<file path="config.mk">
export PLATFORM = ihp-sg13g2
export DESIGN_NAME = id_hazard_scoreboard_flat
export DESIGN_NICKNAME = d
export VERILOG_FILES = /design/src/rtl/id_hazard_if.sv /design/src/rtl/id_hazard_scoreboard.sv /design/src/flat_wrapper.sv
export SDC_FILE = /design/constraint.sdc
export NUM_CORES = 1
export LEC_CHECK = 0
export BUFFER_PORTS_ARGS = -buffer_cell sg13g2_buf_2
export CORE_ASPECT_RATIO = 0.75
export CORE_MARGIN = 20
export CORE_UTILIZATION = 55
export DETAILED_ROUTE_END_ITERATION = 6
export PLACE_DENSITY = 0.7
export SYNTH_ARGS = -nofsm -noshare
export SYNTH_HDL_FRONTEND = slang
export SYNTH_SLANG_ARGS = --single-unit
</file>
<file path="constraint.sdc">
create_clock -name clk -period 4.67 [get_ports clk]
set_input_delay 0.467 -clock clk [delete_from_list [all_inputs] [get_ports clk]]
set_output_delay 0.467 -clock clk [all_outputs]
set_load 0.005 [all_outputs]
</file>
<file path="src/rtl/id_hazard_if.sv">
// id_hazard_if: decode-stage hazard bundle between the ID stage (master) and
// the hazard scoreboard (slave). Carries the decoded instruction's register
// usage, the pipeline hold/flush controls and the stall/bubble/busy answers.
interface id_hazard_if #(
    parameter int AW      = 5,
    parameter int MAX_LAT = 4,
    parameter int CW      = $clog2(MAX_LAT + 1)
);
    logic          id_valid;
    logic [AW-1:0] id_rs;
    logic [AW-1:0] id_rt;
    logic          id_use_rs;
    logic          id_use_rt;
    logic          id_wr_en;
    logic [AW-1:0] id_wr_reg;
    logic [CW-1:0] id_wr_lat;
    logic          hold;
    logic          flush;
    logic          stall;
    logic          bubble;
    logic          sb_busy;

    // Decode stage side: presents the instruction, reads back stall/bubble
    modport master (
        output id_valid, id_rs, id_rt, id_use_rs, id_use_rt,
        output id_wr_en, id_wr_reg, id_wr_lat, hold, flush,
        input  stall, bubble, sb_busy
    );

    // Scoreboard side
    modport slave (
        input  id_valid, id_rs, id_rt, id_use_rs, id_use_rt,
        input  id_wr_en, id_wr_reg, id_wr_lat, hold, flush,
        output stall, bubble, sb_busy
    );
endinterface

</file>
<file path="src/rtl/id_hazard_scoreboard.sv">
// id_hazard_scoreboard: per-register countdown table for decode-stage RAW
// hazards with multiple producer latency classes. Each entry holds the number
// of cycles a dependent must still wait before the result can be forwarded.
// Optional feature macro: HAZARD_PERF_CNT_EN adds the 32-bit saturating
// stall_cycles performance counter port.
module id_hazard_scoreboard #(
    parameter int AW      = 5,
    parameter int MAX_LAT = 4,
    parameter int CW      = $clog2(MAX_LAT + 1)
) (
    input  logic       clk,
    input  logic       rst_n,
    id_hazard_if.slave bus
`ifdef HAZARD_PERF_CNT_EN
    ,
    output logic [31:0] stall_cycles
`endif
);
    localparam int            NREG    = 1 << AW;
    localparam logic [CW-1:0] LAT_MAX = CW'(MAX_LAT);

    logic [CW-1:0] cnt_q [NREG];
    logic [CW-1:0] cnt_d [NREG];
    logic [NREG-1:0] entry_nz;

    logic          rs_pending;
    logic          rt_pending;
    logic          raw;
    logic          issue;
    logic [CW-1:0] lat_clamp;
    logic          stall_int;
    logic          bubble_int;

    // Hazard detection against the pre-issue table, so an instruction that
    // reads and writes the same register is checked against the old count
    always_comb begin
        rs_pending = bus.id_use_rs && (bus.id_rs != '0) && (cnt_q[bus.id_rs] != '0);
        rt_pending = bus.id_use_rt && (bus.id_rt != '0) && (cnt_q[bus.id_rt] != '0);
        raw        = bus.id_valid && (rs_pending || rt_pending);
        // hold outranks flush, flush outranks the hazard
        stall_int  = rst_n && !bus.hold && !bus.flush && raw;
        bubble_int = rst_n && !bus.hold && (bus.flush || raw);
        issue      = bus.id_valid && !bus.hold && !bus.flush && !raw
                     && bus.id_wr_en && (bus.id_wr_reg != '0);
        lat_clamp  = (bus.id_wr_lat > LAT_MAX) ? LAT_MAX : bus.id_wr_lat;
    end

    // Per-entry next count: frozen on hold, otherwise count down; an issuing
    // writer raises its entry but never below what an older producer needs
    for (genvar gi = 0; gi < NREG; gi++) begin : g_entry
        if (gi == 0) begin : g_zero
            assign cnt_d[gi] = '0;
        end else begin : g_reg
            logic [CW-1:0] dec;
            logic          hit;
            assign dec = (cnt_q[gi] != '0) ? (cnt_q[gi] - CW'(1)) : '0;
            assign hit = issue && (bus.id_wr_reg == AW'(gi));
            assign cnt_d[gi] = bus.hold                   ? cnt_q[gi] :
                               (hit && (lat_clamp > dec)) ? lat_clamp :
                                                            dec;
        end
        assign entry_nz[gi] = (cnt_q[gi] != '0);
    end

    // Countdown table register, cleared by reset
    always_ff @(posedge clk) begin
        if (!rst_n) begin
            for (int i = 0; i < NREG; i++) begin
                cnt_q[i] <= '0;
            end
        end else begin
            for (int i = 0; i < NREG; i++) begin
                cnt_q[i] <= cnt_d[i];
            end
        end
    end

    assign bus.stall   = stall_int;
    assign bus.bubble  = bubble_int;
    assign bus.sb_busy = rst_n && (|entry_nz);

`ifdef HAZARD_PERF_CNT_EN
    logic [31:0] stall_cycles_q;
    logic [31:0] stall_cycles_d;

    // Count stalled, non-held cycles; stick at all-ones instead of wrapping
    always_comb begin
        stall_cycles_d = stall_cycles_q;
        if (stall_int && (stall_cycles_q != 32'hFFFF_FFFF)) begin
            stall_cycles_d = stall_cycles_q + 32'd1;
        end
    end

    // Performance counter register
    always_ff @(posedge clk) begin
        if (!rst_n) begin
            stall_cycles_q <= '0;
        end else begin
            stall_cycles_q <= stall_cycles_d;
        end
    end

    assign stall_cycles = stall_cycles_q;
`endif

endmodule

</file>
<file path="src/flat_wrapper.sv">
// flat-port wrapper written by rule: the top's interface ports become plain ports
module id_hazard_scoreboard_flat 
#(
    parameter int AW      = 5,
    parameter int MAX_LAT = 4,
    parameter int CW      = $clog2(MAX_LAT + 1)
)
  (clk, rst_n, bus_id_valid, bus_id_rs, bus_id_rt, bus_id_use_rs, bus_id_use_rt, bus_id_wr_en, bus_id_wr_reg, bus_id_wr_lat, bus_hold, bus_flush, bus_stall, bus_bubble, bus_sb_busy);
  id_hazard_if #(.AW(AW), .MAX_LAT(MAX_LAT), .CW(CW)) bus_i ();
  input  logic clk;
  input  logic rst_n;
  input wire logic [$bits(bus_i.id_valid)-1:0] bus_id_valid;
  input wire logic [$bits(bus_i.id_rs)-1:0] bus_id_rs;
  input wire logic [$bits(bus_i.id_rt)-1:0] bus_id_rt;
  input wire logic [$bits(bus_i.id_use_rs)-1:0] bus_id_use_rs;
  input wire logic [$bits(bus_i.id_use_rt)-1:0] bus_id_use_rt;
  input wire logic [$bits(bus_i.id_wr_en)-1:0] bus_id_wr_en;
  input wire logic [$bits(bus_i.id_wr_reg)-1:0] bus_id_wr_reg;
  input wire logic [$bits(bus_i.id_wr_lat)-1:0] bus_id_wr_lat;
  input wire logic [$bits(bus_i.hold)-1:0] bus_hold;
  input wire logic [$bits(bus_i.flush)-1:0] bus_flush;
  output wire logic [$bits(bus_i.stall)-1:0] bus_stall;
  output wire logic [$bits(bus_i.bubble)-1:0] bus_bubble;
  output wire logic [$bits(bus_i.sb_busy)-1:0] bus_sb_busy;
  assign bus_i.id_valid = bus_id_valid;
  assign bus_i.id_rs = bus_id_rs;
  assign bus_i.id_rt = bus_id_rt;
  assign bus_i.id_use_rs = bus_id_use_rs;
  assign bus_i.id_use_rt = bus_id_use_rt;
  assign bus_i.id_wr_en = bus_id_wr_en;
  assign bus_i.id_wr_reg = bus_id_wr_reg;
  assign bus_i.id_wr_lat = bus_id_wr_lat;
  assign bus_i.hold = bus_hold;
  assign bus_i.flush = bus_flush;
  assign bus_stall = bus_i.stall;
  assign bus_bubble = bus_i.bubble;
  assign bus_sb_busy = bus_i.sb_busy;
  id_hazard_scoreboard #(.AW(AW), .MAX_LAT(MAX_LAT), .CW(CW)) u_core (.clk(clk), .rst_n(rst_n), .bus(bus_i));
endmodule
</file>
==> results of run 1 <==
-- cells in the final DEF (no fill, tap or decap), types with 31 or more instances in the layout --
cell type / netlist / final
a21o_1: 31 / 31
a21oi_1: 73 / 73
a22oi_1: 39 / 39
buf_1: 69 / 71
dfrbpq_1: 93 / 93
inv_1: 32 / 35
nand2_1: 92 / 92
nand3_1: 52 / 52
nor2_1: 69 / 69
nor3_1: 54 / 54
nor3_2: 34 / 34
o21ai_1: 177 / 177
or3_1: 39 / 39
tiehi: 1 / 93
-- logic make-up (layout without fill, tap and decap cells) --
kind of cell,after synthesis,after routing
multiplexers,33,33
flip-flops,93,93
buffers and inverters,193,152
other,1,93
AO/OA/AOI/OAI,325,325
AND/OR/NAND/NOR,501,501
-- metrics by stage --
stage	power (mW)	std cells
5_1_grt	2.08	1197
3_3_place_gp	1.26	1177
2_1_floorplan	1.22	1238
3_5_place_dp	1.26	1177
6_report	2.03	1197
4_1_cts	2.04	1197
-- routing by layer --
metal	GRT usage	wire, um	vias to the layer above	share of wire
Metal5	0	135	-	0.0038
Metal4	0.00374	2270	28	0.063
Metal3	0.191	17200	348	0.48
Metal2	0.255	16300	3861	0.45
Metal1	-	-	4080	-
-- cells in the mapped netlist (11+ instances only) --
cell type	number
buf_4	34
nand4_1	20
a21o_1	31
inv_1	32
buf_8	15
nor3_2	34
o21ai_1	177
nor2_1	69
buf_2	42
or2_1	21
buf_1	69
mux2_1	29
and2_1	24
dfrbpq_1	93
nand3_1	52
nor4_1	11
nor2b_1	26
or3_1	39
a21oi_1	73
a22oi_1	39
nand2b_1	27
nor3_1	54
nand2_1	92
-- path summary, 6_finish.rpt --
path	startpoint	to	slack, ns
worst min-delay path	u_core.cnt_q[19][2]	u_core.cnt_q[19][2]	0.35
worst max-delay path	bus_id_rt[1]	bus_bubble	1.83
worst min register to register	u_core.cnt_q[19][2]	u_core.cnt_q[19][2]	0.35
worst max register to register	u_core.cnt_q[30][0]	u_core.cnt_q[4][2]	2.23
-- power by group --
part	total, mW	internal [mW]	switching, mW
clock network	0.779	0.515	0.263
registers	1.09	1.08	0.00408
logic	0.167	0.0493	0.118
-- worst max-delay path, stage by stage --
cell and delay (ns):
buf_2 0.07, buf_1 0.17, buf_1 0.22, mux4_1 0.14, nor2_1 0.05, nor4_2 0.20
nor3_2 0.09, a221oi_1 0.27, buf_1 0.29, buf_1 0.22, a21oi_1 0.10, buf_2 0.09
-- layout make-up --
class | count | area share
Multi-Input combinational cell | 859 | 0.556
Sequential cell | 93 | 0.291
Timing Repair Buffer | 99 | 0.0492
Clock buffer | 17 | 0.0479
Tie cell | 93 | 0.0431
Inverter | 33 | 0.0116
Clock inverter | 3 | 0.00104
==> run summary, run 1 <==
Headroom to the max-slew limit -> 0.749
FP Rows -> 37
Largest net degree at the start of global routing -> 17
Drt first-iter violations -> 574
Pleak -> 750 nW
Taps Inserted -> 0
Worst Tran Pin Value -> 0.629 ns
Vias in the first global route -> 7952
Max Cap Viol -> 0
Final WL -> 35900 um
First-pass GRT wire length -> 54700 um
RePlAce Congestion -> 0.494
Initial DRT Pass Iterations -> 5
Design Area, Final -> 15600 sq um
Max-fanout violation count -> 1
Number of flip-flops in the largest register -> 93
Slew Viols, Final -> 0
Hold_ws -> 0.349 ns
# clock sinks -> 93
Nets -> 1222
HP Class -> reg -> reg
Multi-input logic area -> 8700 sq um
Fraction of synthesized area in multiplexers -> 0.0447
Yosys cell types -> 33
Failing checks -> fanout limit
Largest family of logic cells by synthesized area -> simple AND/OR/NAND/NOR gates
Yosys warns -> 1
Post-cts sizing count -> 0
Status -> finished, violations left
CP startpoint kind -> primary input
Synth Flop Type -> dfrbpq_1
CP Capture Type -> output port
DRC errors left -> 0
Total track usage -> 0.111
Top-area cell type share of the netlist area -> 0.300
Initial Util -> 0.566
Final Core Density -> 0.584
Htree depth -> 4
Worst slack, placed -> 1.89 ns
Compound-Gate Fraction of Synth Area -> 0.208
Avg WL per Cell -> 30.0 um
N_diodes -> 0
Tcrit/Tclk final -> 0.609
Critical path class -> in -> out
Yosys top cell by area -> dfrbpq_1
# setup viols final -> 0
Reg2Reg Depth -> 9
Worst Clk Skew -> 0.00926 ns
Placed Area -> 14900 sq um
CTS root buf -> buf_8
CP arrival -> 2.38 ns
Share of cells above drive strength 1 -> 0.0702
DRT antenna net count -> 0
Post-synthesis simple-gate area fraction -> 0.320
Register area -> 4560 sq um
Hold_buf cts -> 0
Vias -> 8317
Post-DR vias/cell -> 6.95
Fmax -> 352 MHz
Worst-path clk slew -> 0.03 ns
Sequential fraction of the synthesis area -> 0.300
Shortest period the worst path allows -> 2.84 ns
Mapped cell area -> 15200 sq um
CP max FO -> 8
Initial antenna violation count -> 0
Max Root-Sink Buffers -> 2
Post-DP HPWL -> 26800 um
Die Wd -> 232 um
Top Ports -> 29
CTS tree -> done
RSZ-0062 raised after global routing -> false
Setup TNS -> 0 ns
Synth Area per Inst -> 13.2 sq um
Xor/xnor cell area share of the yosys netlist -> 0
Chip height -> 184 um
Post-CTS Repair Setup Buffers -> 0
Final worst slack -> 1.83 ns
Peak VDD IR -> 9.36 mV
Core area -> 26800 sq um
FF+latch count, synth -> 93
CP required -> 4.20 ns
Worst-Skew Late Latency -> 0.31 ns
Pwr dens -> 130 nW/um^2
Top reg by flops -> u_core.cnt_q
Top cells by area, synth -> dfrbpq_1 30%, o21ai_1 11%, nand2_1 4.4%
Num CTS Buffers -> 17
Top Registers -> u_core.cnt_q: 93 flops
Grt ovf -> 0
# fillers -> 1563
Worst Hold Path Cells -> 2
Port Buf Inserts -> 28
Hold Vio Cnt, Final -> 0
Die ar. -> 42600 sq um
Post-Syn Instances -> 1146
Layout area overhead -> 3.12%
(Power assumes the default switching activity.)
==> run 2, diff against run 1 <==
Settings changed: PLACE_DENSITY 0.7 to 0.73.
Clock period 4.67 ns to 2.6 ns, I/O delays scaled along.
==> run 2 against run 1 <==
The run still ends with fanout limit unresolved. Routed wire length rose by 2.1%. Sequential share of layout area down 0.35 points. Combinational power rose by 87%. Core utilization increased by 0.71 points. Sequential power grew 79%.
==> run summary, run 2 (synthesis gave the netlist of run 1 again) <==
Commonest non-fill, non-tap cell in the layout -> o21ai_1
Headroom to the max-slew limit -> 0.804
Total power -> 3.65 mW
Post-CTS Repair Setup Buffers -> 0
Failing checks -> fanout limit
CTS root buf -> buf_8
RePlAce Congestion -> 0.535
DRC errors left -> 0
Peak VDD IR -> 5.49 mV
Slew Viols, Final -> 0
Largest net degree at the start of global routing -> 17
Avg WL per Cell -> 30.1 um
Critical-path cell list -> nor3_2 -> mux4_1 -> nand2_1 -> and4_1 -> and2_1 -> a221oi_1 -> buf_1 -> a21oi_1 -> buf_2
HP Class -> in -> reg
CTS tree -> done
Num CTS Buffers -> 17
Commonest non-fill, non-tap cells in the layout -> 177 x o21ai_1, 93 x dfrbpq_1, 93 x tiehi
Pleak -> 745 nW
Post-cts sizing count -> 0
FP Rows -> 37
Post-DR vias/cell -> 7.08
Worst Clk Skew -> 0.0101 ns
Top Registers -> u_core.cnt_q: 93 flops
CP startpoint kind -> flip-flop
Critical path class -> reg -> out
Total track usage -> 0.113
Max Cap Viol -> 0
CP required -> 2.34 ns
Worst-Skew Late Latency -> 0.30 ns
Vias -> 8636
CP Capture Type -> output port
Htree depth -> 4
# fillers -> 1533
Fmax -> 442 MHz
Grt ovf -> 0
Hold_buf cts -> 0
Die Wd -> 232 um
DRT antenna net count -> 0
# clock sinks -> 93
Final Core Density -> 0.591
Layout area overhead -> 4.38%
Initial antenna violation count -> 0
Taps Inserted -> 0
Port Buf Inserts -> 28
N_diodes -> 0
Tcrit/Tclk final -> 0.871
Hold Vio Cnt, Final -> 0
First-pass GRT wire length -> 56300 um
Setup TNS -> 0 ns
Share of cells above drive strength 1 -> 0.0730
Worst-path cell with the longest stage delay -> nor3_2
Initial Util -> 0.566
Final WL -> 36700 um
Status -> finished, violations left
Vias in the first global route -> 8225
Pwr dens -> 230 nW/um^2
Core area -> 26800 sq um
Drt first-iter violations -> 757
Number of flip-flops in the largest register -> 93
Initial DRT Pass Iterations -> 5
Die ar. -> 42600 sq um
Top Ports -> 29
Worst-path clk slew -> 0.03 ns
CP arrival -> 2.00 ns
Max incr delay on CP -> 0.25 ns
RSZ-0062 raised after global routing -> false
# setup viols final -> 0
Max-fanout violation count -> 1
CP max FO -> 7
Worst Tran Pin Value -> 0.491 ns
Max Root-Sink Buffers -> 2
Post-DP HPWL -> 28000 um
Chip height -> 184 um
Shortest period the worst path allows -> 2.26 ns
Nets -> 1245
Top reg by flops -> u_core.cnt_q
[run 2: changes by cell type in the layout (fill, tap and decap cells not counted)]
cell,before,now
buf_2,28,32
buf_8,1,2
buf_1,71,89
[run 2: cell type report]
class | instances | area (sq um) | area share
Sequential cell | 93 | 4560 | 0.288
Clock inverter | 3 | 16.3 | 0.00103
Timing Repair Buffer | 122 | 960 | 0.0606
Inverter | 33 | 181 | 0.0115
Multi-Input combinational cell | 859 | 8700 | 0.549
Clock buffer | 17 | 749 | 0.0473
Tie cell | 93 | 675 | 0.0426
[run 2: report_power, final]
| part | switching [mW] | internal, mW |
|---|---|---|
| logic | 0.219 | 0.0942 |
| registers | 0.00713 | 1.94 |
| clock network | 0.461 | 0.924 |
[run 2: worst paths after layout]
kind                                           from  cells past startpoint                   to  slack (ns)
worst max-delay path            u_core.cnt_q[18][1]                      9           bus_bubble        0.34
worst min register to register  u_core.cnt_q[19][2]                      2  u_core.cnt_q[19][2]        0.35
worst max register to register  u_core.cnt_q[18][1]                     10  u_core.cnt_q[21][1]        0.46
worst min-delay path                          rst_n                      3   u_core.cnt_q[3][2]        0.21
[run 2: through the flow]
stage                     worst slack (ns)  cells  cell area [sq um]  hold slack (ns)
after floorplan                      0.945   1238              15800            0.307
after global placement               0.530   1200              15100            0.329
after detailed placement             0.438   1200              15100            0.331
after CTS                            0.360   1220              15800            0.191
after global routing                 0.214   1220              15800            0.213
final                                0.336   1220              15800            0.213
[run 2: routing by layer]
| metal | global-route usage | routed length (um) |
|---|---|---|
| Metal2 | 0.262 | 16000 |
| Metal3 | 0.195 | 17500 |
| Metal4 | 0.00239 | 3060 |
| Metal5 | 0.000402 | 194 |
[run 2: worst max-delay path, delay by kind of cell, from the launching register on]
kind	cells	cell delay (ns)
and+or+nand+nor	4	0.62
muxes	1	0.25
AOI/OAI and AO/OA	2	0.32
DFF	1	0.24
buffers and inverters	2	0.29
